===== src/rtl/seq_bit_serializer_if.sv =====
// Parallel-word handshake and serial-stream bundle for the bit serializer.
// The master side feeds words; the slave side (the serializer) drives the stream.
interface seq_bit_serializer_if #(
  parameter int WIDTH = 8
);
  logic [WIDTH-1:0] din;
  logic             din_valid;
  logic             din_ready;
  logic             x;
  logic             x_valid;
  logic             word_done;
  logic             busy;

  modport master (
    output din, din_valid,
    input  din_ready, x, x_valid, word_done, busy
  );

  modport slave (
    input  din, din_valid,
    output din_ready, x, x_valid, word_done, busy
  );
endinterface


===== src/rtl/seq_bit_serializer.sv =====
// Parallel-to-serial feeder: one bit per clock on x, with a one-word hold buffer
// so consecutive words stream without a gap cycle.
module seq_bit_serializer #(
  parameter int WIDTH     = 8,
  parameter bit MSB_FIRST = 1'b1,
  parameter bit IDLE_BIT  = 1'b0
) (
  input logic              clk,
  input logic              rst,
  seq_bit_serializer_if.slave bus
);

  localparam int CNT_W = $clog2(WIDTH);
  localparam logic [CNT_W-1:0] LAST_CNT = CNT_W'(WIDTH - 1);

  typedef enum logic {
    IDLE,
    SHIFT
  } state_t;

  state_t           state;
  logic [WIDTH-1:0] sh;
  logic [WIDTH-1:0] hold;
  logic [CNT_W-1:0] cnt;
  logic             hold_full;

  logic             xfer;
  logic             last_bit;
  logic             head;
  logic [WIDTH-1:0] sh_next;

  assign xfer     = bus.din_valid && !hold_full;
  assign last_bit = (cnt == LAST_CNT);
  assign head     = MSB_FIRST ? sh[WIDTH-1] : sh[0];
  assign sh_next  = MSB_FIRST ? {sh[WIDTH-2:0], 1'b0} : {1'b0, sh[WIDTH-1:1]};

  always_ff @(posedge clk or posedge rst) begin
    if (rst) begin
      state     <= IDLE;
      sh        <= '0;
      hold      <= '0;
      cnt       <= '0;
      hold_full <= 1'b0;
    end else begin
      case (state)
        IDLE: begin
          if (xfer) begin
            sh    <= bus.din;
            cnt   <= '0;
            state <= SHIFT;
          end
        end
        SHIFT: begin
          if (!last_bit) begin
            sh  <= sh_next;
            cnt <= cnt + 1'b1;
            if (xfer) begin
              hold      <= bus.din;
              hold_full <= 1'b1;
            end
          end else if (hold_full) begin
            // din_ready is low here, so no new word can collide with the reload
            sh        <= hold;
            hold_full <= 1'b0;
            cnt       <= '0;
          end else if (xfer) begin
            sh  <= bus.din;
            cnt <= '0;
          end else begin
            sh    <= '0;
            cnt   <= '0;
            state <= IDLE;
          end
        end
        default: begin
          state <= IDLE;
        end
      endcase
    end
  end

  // All outputs decode from registered state only; din never reaches them.
  assign bus.din_ready = !hold_full;
  assign bus.x_valid   = (state == SHIFT);
  assign bus.x         = (state == SHIFT) ? head : IDLE_BIT;
  assign bus.word_done = (state == SHIFT) && last_bit;
  assign bus.busy      = (state == SHIFT) || hold_full;

endmodule


===== src/flat_wrapper.sv =====
// flat-port wrapper written by rule: the top's interface ports become plain ports
module seq_bit_serializer_flat 
#(
  parameter int WIDTH     = 8,
  parameter bit MSB_FIRST = 1'b1,
  parameter bit IDLE_BIT  = 1'b0
)
  (clk, rst, bus_din, bus_din_valid, bus_din_ready, bus_x, bus_x_valid, bus_word_done, bus_busy);
  seq_bit_serializer_if #(.WIDTH(WIDTH)) bus_i ();
  input logic clk;
  input logic rst;
  input wire logic [$bits(bus_i.din)-1:0] bus_din;
  input wire logic [$bits(bus_i.din_valid)-1:0] bus_din_valid;
  output wire logic [$bits(bus_i.din_ready)-1:0] bus_din_ready;
  output wire logic [$bits(bus_i.x)-1:0] bus_x;
  output wire logic [$bits(bus_i.x_valid)-1:0] bus_x_valid;
  output wire logic [$bits(bus_i.word_done)-1:0] bus_word_done;
  output wire logic [$bits(bus_i.busy)-1:0] bus_busy;
  assign bus_i.din = bus_din;
  assign bus_i.din_valid = bus_din_valid;
  assign bus_din_ready = bus_i.din_ready;
  assign bus_x = bus_i.x;
  assign bus_x_valid = bus_i.x_valid;
  assign bus_word_done = bus_i.word_done;
  assign bus_busy = bus_i.busy;
  seq_bit_serializer #(.WIDTH(WIDTH), .MSB_FIRST(MSB_FIRST), .IDLE_BIT(IDLE_BIT)) u_core (.clk(clk), .rst(rst), .bus(bus_i));
endmodule

===== config.mk =====
export PLATFORM = ihp-sg13g2
export DESIGN_NAME = seq_bit_serializer_flat
export DESIGN_NICKNAME = d
export VERILOG_FILES = /design/src/rtl/seq_bit_serializer_if.sv /design/src/rtl/seq_bit_serializer.sv /design/src/flat_wrapper.sv
export SDC_FILE = /design/constraint.sdc
export NUM_CORES = 1
export LEC_CHECK = 0
export BUFFER_PORTS_ARGS = -buffer_cell sg13g2_buf_2
export CORE_UTILIZATION = 40
export CTS_CLUSTER_DIAMETER = 150
export DETAILED_ROUTE_END_ITERATION = 10
export PLACE_DENSITY_LB_ADDON = 0.12
export SLEW_MARGIN = 20
export SYNTH_ARGS = -nofsm -noshare
export SYNTH_HDL_FRONTEND = slang
export SYNTH_SLANG_ARGS = --single-unit

===== constraint.sdc =====
create_clock -name clk -period 1.2 [get_ports clk]
set_input_delay 0.24 -clock clk [delete_from_list [all_inputs] [get_ports clk]]
set_output_delay 0.24 -clock clk [all_outputs]
set_load 0.01 [all_outputs]

**Yosys cells after proc, flatten, opt, wreduce, memory -nomap -nowiden**

Cells that the tools add are included.
Widths: inputs -> output; s select.

- Bits in registers: 21
- Bits of input ports: 11
- Word-level logic and storage cells: 32

- Add/sub/neg operators: 1
- Equality and inequality tests: 2
- Mux-type cells: 15
- Bitwise gates (word level): 2
- Reductions and logical operators: 7

Operators by type and width:

| kind | count |
|---|---|
| $mux 8 | 4 |
| $pmux 8 s2 | 1 |
| $mux 1 | 6 |
| $mux 3 | 2 |
| $pmux 3 s2 | 1 |
| $add 3x1->3 const B | 1 |
| $eq 3x3->1 const B | 1 |
| $reduce_and 3->1 | 1 |
| $logic_and 1x1->1 | 2 |
| $ne 2x1->1 const B | 1 |
| $not 1->1 | 2 |
| $pmux 1 s2 | 1 |
| $reduce_and 2->1 | 1 |
| $reduce_bool 2->1 | 1 |
| $logic_not 1->1 | 1 |
| $logic_or 1x1->1 | 1 |

**Depth between registers and ports, before layout**

Gate-level depths: netlist of run 1.

- Word-level depth: 6
- Gate-level depth with buffers: 5

**Worst setup path after synthesis of run 1**

No wires, ideal clock.

- Path kind: input-to-reg
- Start: input port bus_din_valid
- End: register u_core.hold[7]
- Library setup time: 0.118 ns
- Arrival time: 0.734 ns
- Required time: 1.082 ns
- Slack: 0.349 ns
- Cell stages on the path: 4
- Buffers on the path: 1
- Cells stage by stage: nor2b_2 buf_4 nand2_2 mux2_1

- Longest elaborated chain between the ends: 2

RTL lines:

| item | RTL line | source |
|---|---|---|
| start: declaration | flat_wrapper.sv:13 | `input wire logic [$bits(bus_i.din_valid)-1:0] bus_din_valid;` |
| $logic_and 1x1->1 | seq_bit_serializer.sv:32 | `assign xfer = bus.din_valid && !hold_full;` |
| $reduce_and 3->1 (no source line) | - |  |
| end signal: assignment | seq_bit_serializer.sv:58 | `hold <= bus.din;` |
| end: declaration | seq_bit_serializer.sv:23 | `logic [WIDTH-1:0] hold;` |

No other way between the ends.
A chain may end at the register's enable or synchronous reset.

**Final worst setup path of run 1**

- Start: register u_core.state, in the netlist u_core.bus.x_valid
- End: output port bus_busy

- Longest elaborated chain between the ends: 1

RTL lines:

| item | RTL line | source |
|---|---|---|
| start: declaration | seq_bit_serializer.sv:21 | `state_t state;` |
| start signal: assignment | seq_bit_serializer.sv:39 | `state <= IDLE;` |
| start signal: assignment | seq_bit_serializer.sv:50 | `state <= SHIFT;` |
| start signal: assignment | seq_bit_serializer.sv:72 | `state <= IDLE;` |
| $logic_or 1x1->1 | seq_bit_serializer.sv:87 | `assign bus.busy = (state == SHIFT) \|\| hold_full;` |
| end: declaration | flat_wrapper.sv:18 | `output wire logic [$bits(bus_i.busy)-1:0] bus_busy;` |

No other way between the ends.

==> metrics.txt, run 1 <==
status completed; gr usage total 4.96%; register bit total from synthesis 21; Setup Total Neg Slack 0 ps; Synth cell types 21; leakage power 167 nW; type of the worst setup path register to primary output; Final HPWL DP 2610 um; floorplan core area 4700 sq um; largest stage delay on the critical path 280 ps; area added between synthesis and finish 11.4%; gate count of the mapped netlist 111; Worst Setup Slack, final 121 ps; Data required, critical path 960 ps; setup repair after global routing missed its margin false; width of the chip 105 um; number of CTS-inserted buffers 5; Die ar. 11000 sq um; worst slew margin relative to its limit 90.0%; clock-pin slew of the registers on the worst-case setup and hold paths 70 ps; post-route cell area 2160 sq um; parity-gate share of the synthesized area counting xor and xnor cells 0%; first-pass GRT wire length 5590 um; share of cells above drive strength 1 19.3%; # IOs 16; Setup Slack @ Placement 163 ps; hold buffer count at CTS 0; number of sinks driven by the clock tree 21; Avg WL per Cell 24.4 um; number of maximum-capacitance violations 0; final wirelength 3420 um; maximum operating frequency 927 MHz; cell-by-cell listing of the critical path inv_4, buf_1, nand2_1, buf_2; number of DRC violations after detailed routing 0; Syn Area/Cell 17.5 sq um; ANT cells 0; largest fanout of any net on the critical path 8; predominant post-synthesis flop cell sg13g2_dfrbpq_1; crit path capture type primary output; total number of yosys warnings 1; main combinational cell family by area after synthesis simple AND/OR/NAND/NOR gates; final standard cell utilization of the core 46.0%; Filler Cell Count 291; Worst path slowest cell sg13g2_dfrbpq_1; post-synth design cell area 1940 sq um; portion of netlist area occupied by mux cells 8.41%; Tcrit/Tclk final 89.9%; number of failing hold endpoints at the final stage 0; synthesized netlist net count 122; number of nets with antenna violations after routing 0; DRT Pass-1 Iters 4; power density over the cells 1090 nW/um^2; Root Driver sg13g2_buf_2; total via count in the routed design 841; via count of the first global-routing pass 931; Finish-stage setup viols 0; Clock Latency Late Sink 210 ps; height of the die 105 um; grt total ovfl 0; Detailed Route Iter0 Violations 45; maximum vdd ir drop 8480 uV; critical path startpoint category register; quantity of I/O buffers inserted on ports 15; weighted congestion at the end of routability-driven global placement 0.457; largest net degree at the start of global routing 9; number of well-tap cells placed 0; Initial Util 41.3%; path class of the lowest-slack min-delay path primary input to register; Max Slew Vio Count 0; Compound-Gate Fraction of Synth Area 11.9%; Simple-Gate Fraction of Synth Area 22.2%; pins over their fanout limit 0; Max Root-Sink Buffers 2; Setup Buffers After CTS 0; sequential element share of the synthesized area 53.0%; Nets 150; transition time of the tightest slew-check pin 252 ps; clock tree from TritonCTS built; # resized after CTS 0; vias per std cell 6.01; number of H-tree levels 2; initial antenna violation count 0; Arr. time, crit path 840 ps; Std-Cell Rows 18; final critical delay including setup and external delays 1080 ps; Area after DPL 2100 sq um; final-layout worst hold slack 230 ps; maximum clock skew at final layout 9.57 ps
## Yosys cell counts, types with 2 or more instances
cell type,number,area [sq um]
sg13g2_a21o_1,3,38.1
sg13g2_a21oi_1,10,90.7
sg13g2_a221oi_1,2,29.0
sg13g2_and2_1,5,45.4
sg13g2_buf_1,3,21.8
sg13g2_dfrbpq_1,21,1030
sg13g2_inv_1,3,16.3
sg13g2_mux2_1,9,163
sg13g2_nand2_1,15,109
sg13g2_nand3_1,14,127
sg13g2_nor2_1,6,43.5
sg13g2_o21ai_1,8,72.6
sg13g2_or3_1,4,50.8
## path summary, 6_finish.rpt
kind | startpoint | end | slack [ps] | cells past startpoint
max reg2reg | u_core.cnt[0] | u_core.hold[5] | 220 | 4
max | u_core.bus.x_valid | bus_busy | 120 | 4
min reg2reg | u_core.cnt[2] | u_core.cnt[2] | 320 | 1
min in group asynchronous | rst | u_core.cnt[2] | 370 | 2
min | bus_din[2] | u_core.hold[2] | 230 | 2
max in group asynchronous | rst | u_core.hold[4] | 610 | 3
## placed cells by master, fill, tap and decap left out, types with 5 or more instances in the layout
cell type / n
sg13g2_a21oi_1: 10
sg13g2_and2_1: 5
sg13g2_buf_1: 9
sg13g2_buf_2: 22
sg13g2_dfrbpq_1: 21
sg13g2_inv_1: 6
sg13g2_mux2_1: 9
sg13g2_nand2_1: 15
sg13g2_nand3_1: 14
sg13g2_nor2_1: 6
sg13g2_o21ai_1: 8
## cell type report
class	count	area, sq um	share of cell area (%)
repair buffers	26	220	10.2
clock buffers	5	45.4	2.10
clock inverters	3	16.3	0.755
multi-input cells	81	826	38.2
inverters	4	27.2	1.26
flip-flops and latches	21	1030	47.6
## cells by family after synthesis
family	count (synthesis)
AO/OA/AOI/OAI	23
buffers and inverters	9
flip-flops	21
multiplexers	9
AND/OR/NAND/NOR	49
## critical path, delay by kind of cell, from the launching register on
family / cells / cell delay (ps)
flops: 1 / 280
buf+inv: 3 / 280
simple gates: 1 / 70
## sequential cells by signal, summed over array words and instances (netlist names)
signal / flops
u_core.hold_full: 1
u_core.hold: 8
u_core.bus.x_valid: 1
u_core.sh: 8
u_core.cnt: 3
## power by group
part	internal [mW]	switching (mW)
clock	0.0908	0.157
combinational	0.313	0.315
sequential	1.34	0.136
## layer usage
metal   up-vias  global-route usage (%)  routed length, um
Metal5        -                       0                  0
Metal4        0                       0                 24
Metal3        6                    7.88               1620
Metal2      380                    12.5               1780
Metal1      455                       -                  -
## stage by stage
| stage | power (mW) | std cells |
|---|---|---|
| floorplan | 1.95 | 111 |
| global placement | 2.12 | 132 |
| detailed placement | 2.13 | 132 |
| CTS | 2.37 | 140 |
| global route | 2.51 | 140 |
| finish | 2.35 | 140 |
(Power assumes the default switching activity.)
==> run 2: changes to the inputs <==
--- a/config.mk
+++ b/config.mk
@@ -9,7 +9,7 @@
 export CORE_UTILIZATION = 40
 export CTS_CLUSTER_DIAMETER = 150
 export DETAILED_ROUTE_END_ITERATION = 10
-export PLACE_DENSITY_LB_ADDON = 0.12
+export PLACE_DENSITY = 0.69
 export SLEW_MARGIN = 20
 export SYNTH_ARGS = -nofsm -noshare
 export SYNTH_HDL_FRONTEND = slang
==> run 2 against run 1 <==
First-iteration DRC count is 38% higher. Flip-flop and latch count stayed put. Die area stayed put. Combinational power is 2% higher. Global-route usage hardly changed. Count of clock-buffer cells in the layout stayed put. Routed wire length is 4.1% higher. Utilization is 0.077 points lower. Clock skew is 4.7 ps higher. Hold slack worse by 8.8 ps. Largest cell class unchanged.
==> metrics.txt, run 2 (synthesized netlist as in run 1, its figures left out) <==
critical path startpoint category register; via count of the first global-routing pass 905; DRT Pass-1 Iters 4; Filler Cell Count 290; DR WL Metal3 1630 um; quantity of I/O buffers inserted on ports 15; maximum clock skew at final layout 14.3 ps; clock tree from TritonCTS built; number of maximum-capacitance violations 0; Final HPWL DP 2640 um; area of combinational cells with multiple inputs 826 sq um; share of cells above drive strength 1 20.9%; cell-by-cell listing of the critical path buf_1, and2_1, buf_2; Std-Cell Rows 18; Clock Latency Late Sink 210 ps; type of the worst setup path register to primary output; post-route Metal2 wirelength 1870 um; path class of the lowest-slack min-delay path primary input to register; number of sinks driven by the clock tree 21; # IOs 16; first-pass GRT wire length 5720 um; top routing layer in use Metal4; number of well-tap cells placed 0; Nets 149; final critical delay including setup and external delays 1070 ps; power share of the sequential group 62.4%; Max Slew Vio Count 0; number of DRC violations after detailed routing 0; number of CTS-inserted buffers 5; Metal4 WL post-DR 63 um; cell family with the largest share of critical-path delay flip-flops; number of nets with antenna violations after routing 0; Sequential cell area 1030 sq um; transition time of the tightest slew-check pin 259 ps; Worst path slowest cell sg13g2_dfrbpq_2; worst slew margin relative to its limit 89.7%; post-route insts no fill 139; crit path capture type primary output; Switching Share 26.7%; post-route cell area 2160 sq um; Avg WL per Cell 25.6 um; leakage power 168 nW; maximum vdd ir drop 6960 uV; Initial Util 41.3%; Area after DPL 2090 sq um; Setup Total Neg Slack 0 ps; ANT cells 0; final standard cell utilization of the core 45.9%; power density over the cells 1100 nW/um^2; largest stage delay on the critical path 260 ps; most frequent cells in the layout 23 x sg13g2_buf_2, 20 x sg13g2_dfrbpq_1, 15 x sg13g2_nand2_1; number of buffers and inverters on the critical path 2; instance count after placement with tap cells included 130; Root Driver sg13g2_buf_2; grt total ovfl 0; relative contribution of the clock network to total power 10.7%; maximum operating frequency 938 MHz; number of H-tree levels 2; total via count in the routed design 870; status completed; total net switching power 634 uW; final wirelength 3560 um; initial antenna violation count 0; pins over their fanout limit 0; clock-pin slew of the registers on the worst-case setup and hold paths 80 ps; height of the die 105 um; final-layout worst hold slack 221 ps; number of failing hold endpoints at the final stage 0; largest registers u_core.hold: 8 flops, u_core.sh: 8 flops, u_core.cnt: 3 flops; Finish-stage setup viols 0; largest fanout of any net on the critical path 8; Arr. time, crit path 830 ps; width of the chip 105 um; largest net degree at the start of global routing 9; Logic pwr share 26.8%; floorplan core area 4700 sq um; weighted congestion at the end of routability-driven global placement 0.458; P_int 1.74 mW; Max Root-Sink Buffers 2; area added between synthesis and finish 11.2%; setup repair after global routing missed its margin false; vias per std cell 6.26; Tcrit/Tclk final 88.9%; Die ar. 11000 sq um; gr usage total 4.98%; Detailed Route Iter0 Violations 62; Data required, critical path 960 ps; most frequent standard cell in the layout excluding fill and tap cells sg13g2_buf_2
==> run 2: cell types whose count changed in the layout (fill, tap and decap cells not counted), sizes merged <==
cell / change
buf: -1
==> run 2: final timing paths <==
path / from / cells past startpoint / slack [ps] / to
worst max-delay path: u_core.bus.x_valid / 3 / 130 / bus_x
worst min-delay path: bus_din[2] / 2 / 220 / u_core.hold[2]
worst max register to register: u_core.hold_full / 5 / 200 / u_core.cnt[1]
worst min register to register: u_core.hold[5] / 1 / 330 / u_core.hold[5]
max in group asynchronous: rst / 3 / 600 / u_core.cnt[0]
min in group asynchronous: rst / 2 / 370 / u_core.sh[1]
==> run 2: power by group through the flow <==
stage / combinational [mW] / sequential (mW) / clock (mW)
6_report: 0.638 / 1.49 / 0.255
5_1_grt: 0.710 / 1.51 / 0.295
4_1_cts: 0.637 / 1.48 / 0.261
3_5_place_dp: 0.627 / 1.50 / 0
3_3_place_gp: 0.607 / 1.50 / 0
2_1_floorplan: 0.510 / 1.44 / 0
==> run 2: stage by stage <==
step | total power, mW | setup WS (ps)
finish | 2.38 | 133
floorplan | 1.95 | 349
global placement | 2.10 | 203
global route | 2.52 | 52.8
CTS | 2.38 | 58.2
detailed placement | 2.13 | 165
==> run 2: repair_timing <==
item                                   CTS  global route
setup endpoints to repair                1             1
pin swaps                                1             0
resized for setup                        0             1
hold buffers                             0             0
setup buffers                            1             0
endpoints found under the hold margin    0             0
==> run 2: layout make-up <==
| type | instances | share of cell area [%] |
|---|---|---|
| clock buffers | 5 | 2.10 |
| flip-flops and latches | 21 | 47.7 |
| clock inverters | 3 | 0.756 |
| multi-input cells | 81 | 38.2 |
| repair buffers | 25 | 9.92 |
| inverters | 4 | 1.26 |
==> run 2: metal layers <==
metal   vias to the layer above  global-route usage, %
Metal4                        0                      0
Metal5                        -                      0
Metal3                       17                   7.88
Metal1                      457                      -
Metal2                      396                   12.6
==> run 3: changes to the inputs <==
==> constraint.sdc (replaced) <==
create_clock -name clk -period 1.3 [get_ports clk]
set_input_delay 0.26 -clock clk [delete_from_list [all_inputs] [get_ports clk]]
set_output_delay 0.26 -clock clk [all_outputs]
set_load 0.01 [all_outputs]
==> run 3 against run 2 <==
Total power is 8.0% lower. Non-clock buffer count is 1 higher. Combinational power is 6.6% lower.
==> metrics.txt, run 3 (synthesized netlist as in run 1, its figures left out) <==
Hold Path Stages 2; total via count in the routed design 893; vias per std cell 6.38; largest fanout of any net on the critical path 8; hold buffer count at CTS 0; most frequent standard cell in the layout excluding fill and tap cells sg13g2_buf_2; Root Driver sg13g2_buf_2; startpoint of the lowest-slack hold path bus_din[1]; width of the chip 105 um; Metal4 WL post-DR 85 um; number of well-tap cells placed 0; weighted congestion at the end of routability-driven global placement 0.454; Initial Util 41.3%; clock tree from TritonCTS built; Nets 150; gr usage total 5.01%; # resized after CTS 0; count of cells along the worst register-to-register path 5; initial antenna violation count 0; worst-case register-to-register setup slack 260 ps; maximum vdd ir drop 6030 uV; final wirelength 3470 um; reg2reg start u_core.bus.x_valid; post-route Metal2 wirelength 1910 um; Avg WL per Cell 24.8 um; ANT cells 0; setup repair after global routing missed its margin false; worst slew margin relative to its limit 90.8%; final critical delay including setup and external delays 1120 ps; clock-pin slew of the registers on the worst-case setup and hold paths 70 ps; critical path startpoint category register; power density over the cells 1010 nW/um^2; number of nets with antenna violations after routing 0; share of cells above drive strength 1 19.3%; via count of the first global-routing pass 964; Detailed Route Iter0 Violations 30; floorplan core area 4700 sq um; # IOs 16; cell-by-cell listing of the critical path inv_4, buf_1, nand2_1, buf_2; power after layout 2.19 mW; Finish-stage setup viols 0; height of the die 105 um; maximum operating frequency 889 MHz; quantity of I/O buffers inserted on ports 15; Std-Cell Rows 18; final-layout worst hold slack 254 ps; Clock Latency Late Sink 200 ps; largest net degree at the start of global routing 9; area added between synthesis and finish 11.4%; Tcrit/Tclk final 86.5%; DR WL Metal3 1480 um; Worst Hold End u_core.hold[1]; most frequent cells in the layout 22 x sg13g2_buf_2, 21 x sg13g2_dfrbpq_1, 15 x sg13g2_nand2_1; largest stage delay on the critical path 280 ps; path class of the lowest-slack min-delay path primary input to register; Setup Total Neg Slack 0 ps; Max Slew Vio Count 0; Data required, critical path 1040 ps; crit path capture type primary output; Arr. time, crit path 860 ps; number of DRC violations after detailed routing 0; number of maximum-capacitance violations 0; Max Root-Sink Buffers 2; grt total ovfl 0; reg-to-reg critical path endpoint u_core.sh[1]; DRT Pass-1 Iters 4; first-pass GRT wire length 5900 um; largest registers u_core.hold: 8 flops, u_core.sh: 8 flops, u_core.cnt: 3 flops; number of H-tree levels 2; transition time of the tightest slew-check pin 230 ps; Worst path slowest cell sg13g2_dfrbpq_1; leakage power 166 nW; Final HPWL DP 2650 um; status completed; number of failing hold endpoints at the final stage 0; Setup Buffers After CTS 0; maximum clock skew at final layout 8.45 ps; type of the worst setup path register to primary output; number of CTS-inserted buffers 5; Die ar. 11000 sq um; pins over their fanout limit 0; number of sinks driven by the clock tree 21
-- run 3: worst max path at each step --
stage,from,end,slack [ps],cells after the start
after global routing,u_core.bus.x_valid,bus_busy,70,4
after detailed placement,bus_din_valid,u_core.cnt[2],210,6
final,u_core.bus.x_valid,bus_busy,180,4
after CTS,u_core.cnt[1],bus_word_done,60,3
after global placement,bus_din_valid,u_core.sh[7],270,6
after floorplan,bus_din_valid,u_core.hold[7],430,4
-- run 3: final cells by class --
type | instances | area, sq um
sequential | 21 | 1030
inverter | 4 | 27.2
multi-input combinational | 81 | 826
clock inverter | 3 | 16.3
fill | 292 | 2540
clock buffer | 5 | 45.4
timing repair buffer | 26 | 220
-- run 3: through the flow --
step	instance area [sq um]	setup WS, ps	cells	utilization, %
3_3_place_gp	2090	273	131	44.5
5_1_grt	2160	70.8	140	46.0
3_5_place_dp	2090	213	131	44.5
6_report	2160	175	140	46.0
2_1_floorplan	1940	429	111	-
4_1_cts	2160	64.7	139	45.8
-- run 3: metal layers --
| metal | track usage [%] | share of wire, % | vias up |
|---|---|---|---|
| Metal4 | 0 | 2.4 | 0 |
| Metal2 | 13.3 | 55 | 416 |
| Metal1 | - | - | 456 |
| Metal5 | 0 | 0 | - |
| Metal3 | 7.51 | 43 | 21 |
-- run 3: power by group --
| part | internal, mW | total [mW] | switching (mW) |
|---|---|---|---|
| registers | 1.24 | 1.37 | 0.128 |
| clock network | 0.0838 | 0.227 | 0.143 |
| logic | 0.289 | 0.596 | 0.306 |
-- run 3: critical path, delay by kind of cell (launching register included) --
kind                   cells  cell delay (ps)
buffers and inverters      3              300
and+or+nand+nor            1               80
DFF                        1              280
